$ cat src/rtl/fb_triple_buffer_ctrl_if.sv
// Framebuffer triple-buffer controller bus: capture write side, scan-out read side,
// and RAM-facing address/data outputs. The master drives the i_* signals, and the
// slave (the controller) drives the o_* signals.
interface fb_triple_buffer_ctrl_if #(
  parameter int ADDR_W = 16,
  parameter int DATA_W = 15
);
  logic              i_wr_sof;
  logic              i_wr_eof;
  logic              i_wr_en;
  logic [ADDR_W-1:0] i_wr_addr;
  logic [DATA_W-1:0] i_wr_data;
  logic              i_rd_sof;
  logic [ADDR_W-1:0] i_rd_addr;
  logic              o_ram_we;
  logic [ADDR_W+1:0] o_ram_waddr;
  logic [DATA_W-1:0] o_ram_wdata;
  logic [ADDR_W+1:0] o_ram_raddr;
  logic              o_rd_blank;
  logic              o_fresh;
  logic [1:0]        o_disp_bank;

  modport master (
    output i_wr_sof, i_wr_eof, i_wr_en, i_wr_addr, i_wr_data, i_rd_sof, i_rd_addr,
    input  o_ram_we, o_ram_waddr, o_ram_wdata, o_ram_raddr, o_rd_blank, o_fresh, o_disp_bank
  );

  modport slave (
    input  i_wr_sof, i_wr_eof, i_wr_en, i_wr_addr, i_wr_data, i_rd_sof, i_rd_addr,
    output o_ram_we, o_ram_waddr, o_ram_wdata, o_ram_raddr, o_rd_blank, o_fresh, o_disp_bank
  );
endinterface

$ cat src/rtl/fb_triple_buffer_ctrl.sv
// Triple-buffer scheduler for the shared capture framebuffer RAM.
// Rotates write/ready/display banks on frame boundaries and prefixes the bank
// index onto both RAM addresses. Optional macro FB_STATS_EN adds saturating
// dropped-frame and repeated-frame counters.
module fb_triple_buffer_ctrl #(
  parameter int ADDR_W      = 16,
  parameter int DATA_W      = 15,
  parameter int FRAME_WORDS = 38400
) (
  input  logic                    i_clk,
  input  logic                    i_rst,
  fb_triple_buffer_ctrl_if.slave  bus
`ifdef FB_STATS_EN
  ,
  output logic [15:0]             o_drop_cnt,
  output logic [15:0]             o_rept_cnt
`endif
);

  typedef enum logic {ST_EMPTY, ST_RUN} state_t;

  localparam logic [ADDR_W:0] LP_FRAME = (ADDR_W+1)'(FRAME_WORDS);

  state_t      r_state, w_state_nxt;
  logic [1:0]  r_wbank, r_rbank, r_dbank;
  logic [1:0]  w_wbank_nxt, w_rbank_nxt, w_dbank_nxt;
  logic        r_fresh, w_fresh_nxt;
  logic        r_wr_active, w_wr_active_nxt;
  logic        w_eof_valid;
  logic        w_disp_swap;
  logic [DATA_W-1:0] w_wdata;

  assign w_wdata         = bus.i_wr_data;
  assign bus.o_fresh     = r_fresh;
  assign bus.o_disp_bank = r_dbank;

  // State register: EMPTY until the first frame reaches the display.
  always_ff @(posedge i_clk) begin
    if (i_rst) r_state <= ST_EMPTY;
    else       r_state <= w_state_nxt;
  end

  // Next-state: bank rotation, fresh flag, capture-active tracking.
  always_comb begin
    w_wbank_nxt     = r_wbank;
    w_rbank_nxt     = r_rbank;
    w_dbank_nxt     = r_dbank;
    w_fresh_nxt     = r_fresh;
    w_state_nxt     = r_state;
    w_eof_valid     = bus.i_wr_eof & r_wr_active;
    w_disp_swap     = bus.i_rd_sof & (w_eof_valid | r_fresh);
    // eof clears first, then a coincident sof re-arms for the next frame
    w_wr_active_nxt = bus.i_wr_sof ? 1'b1 : (bus.i_wr_eof ? 1'b0 : r_wr_active);

    if (w_eof_valid && bus.i_rd_sof) begin
      // completed frame bypasses ready and goes straight to display
      w_dbank_nxt = r_wbank;
      w_wbank_nxt = r_rbank;
      w_rbank_nxt = r_dbank;
      w_fresh_nxt = 1'b0;
    end else if (w_eof_valid) begin
      w_wbank_nxt = r_rbank;
      w_rbank_nxt = r_wbank;
      w_fresh_nxt = 1'b1;
    end else if (bus.i_rd_sof && r_fresh) begin
      w_dbank_nxt = r_rbank;
      w_rbank_nxt = r_dbank;
      w_fresh_nxt = 1'b0;
    end

    if (r_state == ST_EMPTY && w_disp_swap) w_state_nxt = ST_RUN;
  end

  // Bank/flag registers and the registered RAM write/read paths.
  always_ff @(posedge i_clk) begin
    if (i_rst) begin
      r_wbank          <= 2'd0;
      r_rbank          <= 2'd1;
      r_dbank          <= 2'd2;
      r_fresh          <= 1'b0;
      r_wr_active      <= 1'b0;
      bus.o_ram_we     <= 1'b0;
      bus.o_ram_waddr  <= '0;
      bus.o_ram_wdata  <= '0;
      bus.o_ram_raddr  <= '0;
      bus.o_rd_blank   <= 1'b1;
    end else begin
      r_wbank          <= w_wbank_nxt;
      r_rbank          <= w_rbank_nxt;
      r_dbank          <= w_dbank_nxt;
      r_fresh          <= w_fresh_nxt;
      r_wr_active      <= w_wr_active_nxt;
      bus.o_ram_we     <= bus.i_wr_en & r_wr_active & ({1'b0, bus.i_wr_addr} < LP_FRAME);
      bus.o_ram_waddr  <= {r_wbank, bus.i_wr_addr};
      bus.o_ram_wdata  <= w_wdata;
      bus.o_ram_raddr  <= {r_dbank, bus.i_rd_addr};
      bus.o_rd_blank   <= (r_state == ST_EMPTY) | ({1'b0, bus.i_rd_addr} >= LP_FRAME);
    end
  end

`ifdef FB_STATS_EN
  // Saturating counters: overwritten undisplayed frames and repeated display frames.
  always_ff @(posedge i_clk) begin
    if (i_rst) begin
      o_drop_cnt <= '0;
      o_rept_cnt <= '0;
    end else begin
      if (w_eof_valid && r_fresh && !bus.i_rd_sof && o_drop_cnt != '1)
        o_drop_cnt <= o_drop_cnt + 16'd1;
      if (bus.i_rd_sof && r_state == ST_RUN && !r_fresh && !w_eof_valid && o_rept_cnt != '1)
        o_rept_cnt <= o_rept_cnt + 16'd1;
    end
  end
`endif

endmodule

$ cat src/flat_wrapper.sv
// flat-port wrapper written by rule: the top's interface ports become plain ports
module fb_triple_buffer_ctrl_flat 
#(
  parameter int ADDR_W      = 16,
  parameter int DATA_W      = 15,
  parameter int FRAME_WORDS = 38400
)
  (i_clk, i_rst, bus_i_wr_sof, bus_i_wr_eof, bus_i_wr_en, bus_i_wr_addr, bus_i_wr_data, bus_i_rd_sof, bus_i_rd_addr, bus_o_ram_we, bus_o_ram_waddr, bus_o_ram_wdata, bus_o_ram_raddr, bus_o_rd_blank, bus_o_fresh, bus_o_disp_bank);
  fb_triple_buffer_ctrl_if #(.ADDR_W(ADDR_W), .DATA_W(DATA_W)) bus_i ();
  input  logic i_clk;
  input  logic i_rst;
  input wire logic [$bits(bus_i.i_wr_sof)-1:0] bus_i_wr_sof;
  input wire logic [$bits(bus_i.i_wr_eof)-1:0] bus_i_wr_eof;
  input wire logic [$bits(bus_i.i_wr_en)-1:0] bus_i_wr_en;
  input wire logic [$bits(bus_i.i_wr_addr)-1:0] bus_i_wr_addr;
  input wire logic [$bits(bus_i.i_wr_data)-1:0] bus_i_wr_data;
  input wire logic [$bits(bus_i.i_rd_sof)-1:0] bus_i_rd_sof;
  input wire logic [$bits(bus_i.i_rd_addr)-1:0] bus_i_rd_addr;
  output wire logic [$bits(bus_i.o_ram_we)-1:0] bus_o_ram_we;
  output wire logic [$bits(bus_i.o_ram_waddr)-1:0] bus_o_ram_waddr;
  output wire logic [$bits(bus_i.o_ram_wdata)-1:0] bus_o_ram_wdata;
  output wire logic [$bits(bus_i.o_ram_raddr)-1:0] bus_o_ram_raddr;
  output wire logic [$bits(bus_i.o_rd_blank)-1:0] bus_o_rd_blank;
  output wire logic [$bits(bus_i.o_fresh)-1:0] bus_o_fresh;
  output wire logic [$bits(bus_i.o_disp_bank)-1:0] bus_o_disp_bank;
  assign bus_i.i_wr_sof = bus_i_wr_sof;
  assign bus_i.i_wr_eof = bus_i_wr_eof;
  assign bus_i.i_wr_en = bus_i_wr_en;
  assign bus_i.i_wr_addr = bus_i_wr_addr;
  assign bus_i.i_wr_data = bus_i_wr_data;
  assign bus_i.i_rd_sof = bus_i_rd_sof;
  assign bus_i.i_rd_addr = bus_i_rd_addr;
  assign bus_o_ram_we = bus_i.o_ram_we;
  assign bus_o_ram_waddr = bus_i.o_ram_waddr;
  assign bus_o_ram_wdata = bus_i.o_ram_wdata;
  assign bus_o_ram_raddr = bus_i.o_ram_raddr;
  assign bus_o_rd_blank = bus_i.o_rd_blank;
  assign bus_o_fresh = bus_i.o_fresh;
  assign bus_o_disp_bank = bus_i.o_disp_bank;
  fb_triple_buffer_ctrl #(.ADDR_W(ADDR_W), .DATA_W(DATA_W), .FRAME_WORDS(FRAME_WORDS)) u_core (.i_clk(i_clk), .i_rst(i_rst), .bus(bus_i));
endmodule
$ cat config.mk
export PLATFORM = ihp-sg13g2
export DESIGN_NAME = fb_triple_buffer_ctrl_flat
export DESIGN_NICKNAME = d
export VERILOG_FILES = /design/src/rtl/fb_triple_buffer_ctrl_if.sv /design/src/rtl/fb_triple_buffer_ctrl.sv /design/src/flat_wrapper.sv
export SDC_FILE = /design/constraint.sdc
export NUM_CORES = 1
export LEC_CHECK = 0
export ABC_AREA = 1
export BUFFER_PORTS_ARGS = -buffer_cell sg13g2_buf_2
export CAP_MARGIN = 20
export CORE_UTILIZATION = 47
export CTS_CLUSTER_DIAMETER = 120
export DETAILED_ROUTE_END_ITERATION = 7
export PLACE_DENSITY = 0.91
export SYNTH_ARGS = -nofsm -noshare
export SYNTH_HDL_FRONTEND = slang
export SYNTH_SLANG_ARGS = --single-unit
export TNS_END_PERCENT = 5
$ cat constraint.sdc
create_clock -name i_clk -period 0.8 [get_ports i_clk]
set_input_delay 0.08 -clock i_clk [delete_from_list [all_inputs] [get_ports i_clk]]
set_output_delay 0.08 -clock i_clk [all_outputs]
set_load 0.005 [all_outputs]
[Word-level counts from Yosys, hierarchy flattened]
Cells that the tools add are included.
Storage, ports and cells
  flip-flop bits (word level): 62
  latch bits: 0
  memory bits (writable): 0
  bits in read-only memories: 0
  bits of input ports: 53
  output and inout port bits: 56
  logic and storage cells: 43
  memories kept: 0
Operators by class
  add/subtract/negate cells: 0
  multipliers: 0
  div/mod/pow operators: 0
  magnitude comparators: 2
  equality and inequality tests: 1
  shift operators: 0
  muxes and demuxes: 12
  bitwise logic cells: 7
  reductions and logical operators: 10
Operators by type and width (count)
  $ge 16x16->1 const B: 1
  $lt 16x16->1 const B: 1
  $mux 2: 8
  $reduce_bool 2->1: 4
  $and 1x1->1: 4
  $mux 1: 4
  $logic_and 1x1->1: 3
  $reduce_bool 3->1: 1
  $ne 2x2->1 const B: 1
  $or 1x1->1: 2
  $reduce_and 2->1: 1
  $reduce_or 2->1: 1
  $not 1->1: 1

[Depth between registers and ports, before layout]
Gate-level depths: netlist of run 1.
  depth after elaboration: 4
  mapped depth: 6
  mapped depth without buffers: 6

[Worst setup path after synthesis of run 1]
Ideal clock, no wire load.
  kind: register to register
  from: register u_core.r_wr_active
  to: register u_core.r_dbank[0] (netlist: u_core.bus.o_disp_bank[0])
  library setup time: 0.116 ns
  data arrival time: 0.568 ns
  required time: 0.684 ns
  setup slack: 0.116 ns
  stages on the path, launching flop included: 7
  path buffers: 0
  period minus slack after synthesis: 0.684 ns
  cell sequence: dfrbpq_1 -> nand2_2 -> nand2_2 -> nand2_2 -> nor2b_2 -> nand2_1 -> nand2_1
On the way
  longest elaborated chain between the ends: 4
  elaborated cells between the ends (all ways): 6
  those cells by class: 1 x eq/ne; 1 x mux; 1 x bitwise; 3 x reduce/logical
RTL lines
  start: declaration: RTL line fb_triple_buffer_ctrl.sv:28  | logic r_wr_active, w_wr_active_nxt;
  start signal: assignment: RTL line fb_triple_buffer_ctrl.sv:92  | r_wr_active <= w_wr_active_nxt;
  $and 1x1->1 (*): RTL line fb_triple_buffer_ctrl.sv:50  | w_eof_valid = bus.i_wr_eof & r_wr_active;
  $logic_and 1x1->1: RTL line fb_triple_buffer_ctrl.sv:55  | if (w_eof_valid && bus.i_rd_sof) begin
  $ne 2x2->1 (no line) or $reduce_bool 2->1 (tied branches)
  $reduce_and 2->1 (no line)
  end signal: assignment: RTL line fb_triple_buffer_ctrl.sv:90  | r_dbank <= w_dbank_nxt;
  end: declaration: RTL line fb_triple_buffer_ctrl.sv:25  | logic [1:0] r_wbank, r_rbank, r_dbank;
Every way passes the cells marked *; elsewhere a longest branch is shown, timed or not.
A chain may end at the register's enable or synchronous reset.

[Final worst setup path of run 1]
Same ends and word-level chain as after synthesis.

==> results of run 1 <==
[layer usage]
layer | vias up | track usage [%] | share of wire [%]
Metal1 | 1064 | - | -
Metal2 | 907 | 27.0 | 62
Metal3 | 59 | 11.3 | 35
Metal4 | 0 | 0.262 | 2.8
Metal5 | - | 0 | 0
[critical path, cell delays in order (launching register included)]
cell and delay (ns):
dfrbpq_2 0.20, nand2_2 0.09, buf_1 0.09, nand2_2 0.04, nand2_2 0.07, nor2b_2 0.05, nand2_1 0.05, nand2_1 0.03
[cell type report]
type	instances	area share, %
flip-flops and latches	62	44.7
repair buffers	176	28.6
multi-input cells	104	13.2
tie cells	62	6.61
clock buffers	17	5.76
inverters	12	0.960
clock inverters	2	0.160
[final timing paths]
kind / cells past startpoint / from / end
max: 7 / u_core.r_wr_active$_SDFFE_PP0P_ / u_core.bus.o_disp_bank[0]$_SDFFE_PP0P_
max reg2reg: 7 / u_core.r_wr_active$_SDFFE_PP0P_ / u_core.bus.o_disp_bank[0]$_SDFFE_PP0P_
min: 3 / bus_i_rd_sof / u_core.r_rbank[1]$_SDFFE_PP0P_
min reg2reg: 2 / u_core.bus.o_disp_bank[0]$_SDFFE_PP0P_ / u_core.bus.o_ram_raddr[16]$_SDFF_PP0_
[kinds of logic (layout without fill, tap and decap cells)]
logic type	after synthesis	after routing	synth area share, %
AOI/OAI and AO/OA	10	10	2.22
buffers and inverters	19	207	3.51
DFF	62	62	74.3
other	1	62	0.178
and+or+nand+nor	94	94	19.8
[flip-flops by register name (all words and copies together) (netlist names)]
name / flops
u_core.bus.o_ram_raddr: 18
u_core.bus.o_ram_waddr: 18
u_core.bus.o_ram_wdata: 15
u_core.bus.o_disp_bank: 2
u_core.r_rbank: 2
u_core.r_wbank: 2
u_core.bus.o_fresh: 1
u_core.bus.o_ram_we: 1
u_core.bus.o_rd_blank: 1
u_core.r_state: 1
u_core.r_wr_active: 1
[per-stage QoR]
step | cell area, µm² | setup slack (ns) | utilization, % | power [mW]
floorplan | 4530 | 0.116 | - | 4.56
global placement | 5530 | 0.0893 | 65.8 | 4.78
detailed placement | 5530 | 0.0544 | 65.8 | 4.79
CTS | 6760 | 0.000736 | 80.5 | 7.29
global route | 6800 | -0.00938 | 81.0 | 7.53
finish | 6800 | 0.0489 | 81.0 | 7.29
[report_power, final]
part | switching, mW | internal [mW] | total (mW)
clock network | 0.832 | 1.51 | 2.34
logic | 0.232 | 0.351 | 0.583
registers | 0.0343 | 4.33 | 4.37
[repair_timing]
action	CTS	global route
hold buffers	51	0
hold endpoints to repair	52	0
setup buffers	0	5
resized for setup	0	2
setup endpoints to repair	0	4
[cell usage after synthesis (all sizes together)]
cell    number  area share, %
nand3b       1           0.31
o21ai        3           0.67
and3         1           0.31
a21oi        7            1.6
nand3        6            1.3
buf          7            1.9
tiehi        1           0.18
nor2        10            1.8
nand4        1           0.27
nor2b       47             11
nor3         1           0.22
inv         12            1.6
nand2       27            5.1
dfrbpq      62             74
==> run summary, run 1 <==
Filler Cells Inserted = 313
Die area = 16,500 µm²
HP Class = input pin to register
First-pass GRT wire length = 15,600 µm
Clk_skew = 0.00303 ns
Worst path arrival time = 0.96 ns
Clock Tree Buf Depth = 2
FF+latch area = 3040 µm²
Share of layout cells above drive strength 1 = 30.6%
Die width = 128 µm
Initial Util = 48.6%
Final Hold Fails = 0
Num CTS Buffers = 17
Antenna cells = 0
Post-synthesis instance total = 186
Residual DRC = 0
Syn. warnings = 1
Leak pwr = 162 nW
Final non-filler cell total = 435
Global Route Usage Sum = 9.14%
Core ar. = 8400 µm²
Placed insts = 360
Tap cells = 0
Crit Path Max Fanout = 6
Std cell rows = 24
Max-slew violations = 0
Dpl hpwl = 6870 µm
Clock period minus worst slack = 0.751 ns
Clk sinks = 62
Worst hold slack = 0.0430 ns
Failing checks = fanout limit
Maxcap violations = 0
Syn Area/Cell = 22.0 µm²
Vias per inst = 4.67
Vias post-DR = 2,030
R2R Setup Slk = 0.05 ns
Fin crit share = 93.9%
Via count of the first global-routing pass = 2,070
Synth Register Bits = 62
Maximum clock rate = 1.33 GHz
Routed wl Metal3 = 3740 µm
Total Nets Final = 488
Critical setup path kind = register to register
Worst slew margin = 92.8%
Power per cell area = 1070 nW/µm²
Metal2 Wirelength = 6620 µm
Crit start category = register
Initial DRC count = 136
Final setup viols = 0
Clk Latency, worst-skew pair = 0.32 ns
Remaining Overflow, GRT = 0
Commonest non-fill, non-tap cell in the layout = buf_2
Routed WL = 10,700 µm
Number of port buffers = 108
Number of antenna-violating nets in the routed design = 0
I/O pin cnt = 109
Post-Route Setup TNS = 0 ns
Outcome = complete, but fails checks
Clk root buf = buf_4
Metal4 wire length = 301 µm
CP endpoint kind = register
H-tree depth = 4
Area grow syn2layout = 66.4%
Commonest non-fill, non-tap cells in the layout = buf_2 (110), tiehi (62), dfrbpq_1 (61)
Transition time at the pin with the least slew margin = 0.181 ns
Synth cell types = 17
Max-fanout violation count = 1
Seq/Total Area, Yosys = 74.3%
Peak VDD IR = 9100 µV
Routed WL per cell = 24.5 µm
CTS tree = done
Required time worst endpoint = 1.00 ns
Antenna violations before repair = 0
Pin count of the biggest net entering global routing = 17
Clock transition at path regs = 0.03 ns
Drt first pass iters = 4
Die Y = 128 µm
Syn Std Cell Area = 4090 µm²
Gpl congestion = 0.514
Area occupied by multi-input gates = 900 µm²
No activity file was read; power rests on OpenSTA's default activity.
==> inputs of run 2 (changes only) <==
ABC_AREA = 0   (was 1)
==> run summary, run 2 <==
Antenna violations before repair = 0 (unchanged)
Synth Register Bits = 62 (unchanged)
CP endpoint kind = register
Maxcap violations = 0 (unchanged)
Metal4 wire length = 423 µm (+41%)
Top-count cell post-synth = dfrbpq_1
Post-CTS Setup Bufs = 0 (unchanged)
Max-slew violations = 0 (unchanged)
Clk root buf = buf_4
First-pass GRT wire length = 14,700 µm (-5.8%)
Unrepaired setup endpoints after global routing = no
Maximum clock rate = 1.34 GHz (+1.0%)
Final setup viols = 0 (unchanged)
Leak pwr = 169 nW (+4.3%)
Critical setup path kind = input pin to register
Peak VDD IR = 7980 µV (-12%)
Synth cell types = 23 (+6)
Area grow syn2layout = 66.7%
Residual DRC = 0 (unchanged)
Post-Route Setup TNS = 0 ns (unchanged)
Drt first pass iters = 4 (unchanged)
Clk sinks = 62 (unchanged)
Critical Path Start = bus_i_rd_sof
Num CTS Buffers = 17 (unchanged)
Syn Area/Cell = 23.7 µm² (+7.6%)
Area share of the largest cell type after synthesis = 75.5% (+1.2 points)
Crit Path Max Fanout = 7 (+1)
Number of port buffers = 108 (unchanged)
Transition time at the pin with the least slew margin = 0.182 ns (+0.00105 ns)
Metal2 Wirelength = 6510 µm (-1.6%)
Clock transition at path regs = 0.03 ns (about the same)
Vias per inst = 4.69 (+0.45%)
Initial Util = 48.1% (-0.55 points)
Fin crit share = 93.0% (-0.93 points)
Clk Latency, worst-skew pair = 0.32 ns (about the same)
I/O pin cnt = 109 (unchanged)
Commonest non-fill, non-tap cell in the layout = buf_2
Global Route Usage Sum = 8.77% (-0.37 points)
Max-fanout violation count = 1 (unchanged)
Post-synthesis instance total = 170 (-8.6%)
Syn Std Cell Area = 4020 µm² (-1.6%)
Share of layout cells above drive strength 1 = 32.2% (+1.6 points)
Commonest cells in the netlist = dfrbpq_1 (62), nor2b_1 (51), inv_1 (8)
Commonest non-fill, non-tap cells in the layout = buf_2 (110), tiehi (62), dfrbpq_1 (60)
Largest registers = u_core.bus.o_ram_raddr x18, u_core.bus.o_ram_waddr x18, u_core.bus.o_ram_wdata x15
Crit start category = input pin
Pin count of the biggest net entering global routing = 17 (unchanged)
Final Hold Fails = 0 (unchanged)
Dpl hpwl = 7010 µm (+1.9%)
Dominant synthesized flop cell = dfrbpq_1
Tap cells = 0 (unchanged)
Die width = 127 µm (-0.60%)
Core ar. = 8360 µm² (-0.52%)
Routed WL per cell = 24.6 µm (+0.53%)
Clk_skew = 0.00167 ns (-0.00136 ns)
Required time worst endpoint = 1.00 ns (about the same)
Worst path arrival time = 0.94 ns (-0.02 ns)
FF-to-FF Start = u_core.bus.o_fresh$_SDFFE_PP0P_
Initial DRC count = 100 (-26%)
HP Class = input pin to register
Std cell rows = 24 (unchanged)
Failing checks = fanout limit
Core Util, Final = 80.2% (-0.79 points)
Clock Tree Buf Depth = 2 (unchanged)
Routed WL = 10,200 µm (-4.6%)
Total Nets Final = 466 (-4.5%)
Remaining Overflow, GRT = 0 (unchanged)
H-tree depth = 4 (unchanged)
Gpl congestion = 0.501 (-2.5%)
Seq/Total Area, Yosys = 75.5% (+1.2 points)
Vias post-DR = 1,936 (-4.6%)
Routed wl Metal3 = 3240 µm (-13%)
Die area = 16,300 µm² (-1.2%)
Die Y = 127 µm (-0.60%)
Top cells by area, synth = dfrbpq_1 (76%), nor2b_1 (12%), a21oi_1 (1.6%), o21ai_1 (1.4%), nand2_1 (1.3%)
Outcome = complete, but fails checks
Worst slew margin = 92.7% (about the same)
Antenna cells = 0 (unchanged)
Final Power = 7.25 mW (-0.48%)
Clock period minus worst slack = 0.744 ns (-0.00743 ns)
Syn. warnings = 1 (unchanged)
Number of antenna-violating nets in the routed design = 0 (unchanged)
Hold path startpoint = bus_i_wr_eof
Area leader, netlist = dfrbpq_1
CTS tree = done
Via count of the first global-routing pass = 1,971 (-4.8%)
Power per cell area = 1080 nW/µm² (+1.0%)
run 2: cell types whose count changed in the layout (fill, tap and decap cells not counted), sizes merged, moves of 3 or more:
cell / before / now
o21ai: 3 / 6
buf: 142 / 137
nor2: 10 / 5
nand2: 27 / 8
nor2b: 47 / 51
nand3: 6 / 2
inv: 14 / 10
run 2: routing by layer:
metal	vias to the layer above	global-route usage, %	part of all wire (%)
Metal1	1016	-	-
Metal2	838	26.9	64
Metal3	82	9.99	32
Metal4	0	0.442	4.2
Metal5	-	0	0
run 2: logic make-up after synthesis:
kind of cell           synth area share (%)
and+or+nand+nor                        16.1
DFF                                    75.5
AOI/OAI and AO/OA                      4.24
buffers and inverters                  3.07
muxes                                 0.903
other                                 0.181
run 2: layout make-up:
cell class                      count  area (µm²)
Timing Repair Buffer              170        1900
Fill cell                         301        1660
Sequential cell                    62        3040
Clock buffer                       17         392
Tie cell                           62         450
Inverter                            8        43.5
Multi-Input combinational cell     92         864
Clock inverter                      2        10.9
run 2: path summary, 6_finish.rpt:
| path | to | slack (ns) | depth (start not counted) |
|---|---|---|---|
| max | u_core.r_rbank[0]$_SDFFE_PP1P_ | 0.06 | 5 |
| min | u_core.r_wr_active$_SDFFE_PP0P_ | 0.02 | 4 |
| max reg2reg | u_core.r_rbank[0]$_SDFFE_PP1P_ | 0.09 | 3 |
| min reg2reg | u_core.bus.o_rd_blank$_SDFF_PP1_ | 0.28 | 1 |
run 2: stage by stage:
| step | instance area, µm² | worst slack, ns | std cells | hold WS [ns] |
|---|---|---|---|---|
| floorplan | 4460 | 0.153 | 231 | 0.139 |
| global placement | 5470 | 0.121 | 344 | 0.223 |
| detailed placement | 5470 | 0.0396 | 344 | 0.234 |
| CTS | 6690 | 0.0298 | 413 | 0.0112 |
| global route | 6700 | 0.0140 | 413 | 0.00830 |
| finish | 6700 | 0.0563 | 413 | 0.0192 |
run 2: worst max-delay path, cell delays in order:
cell and delay (ns):
dlygate4sd3_1 0.35, buf_2 0.12, a22oi_1 0.12, a221oi_1 0.19, o21ai_1 0.07
run 2: repair_timing:
item | 4_1_cts | 5_1_grt
endpoints found under the hold margin | 52 | 0
hold buffers | 50 | 0
setup endpoints to repair | 0 | 2
gates resized for setup | 0 | 3
run 2: power breakdown:
group          switching [mW]  internal [mW]
Sequential             0.0343           4.32
Combinational           0.214          0.342
Clock                   0.832           1.51
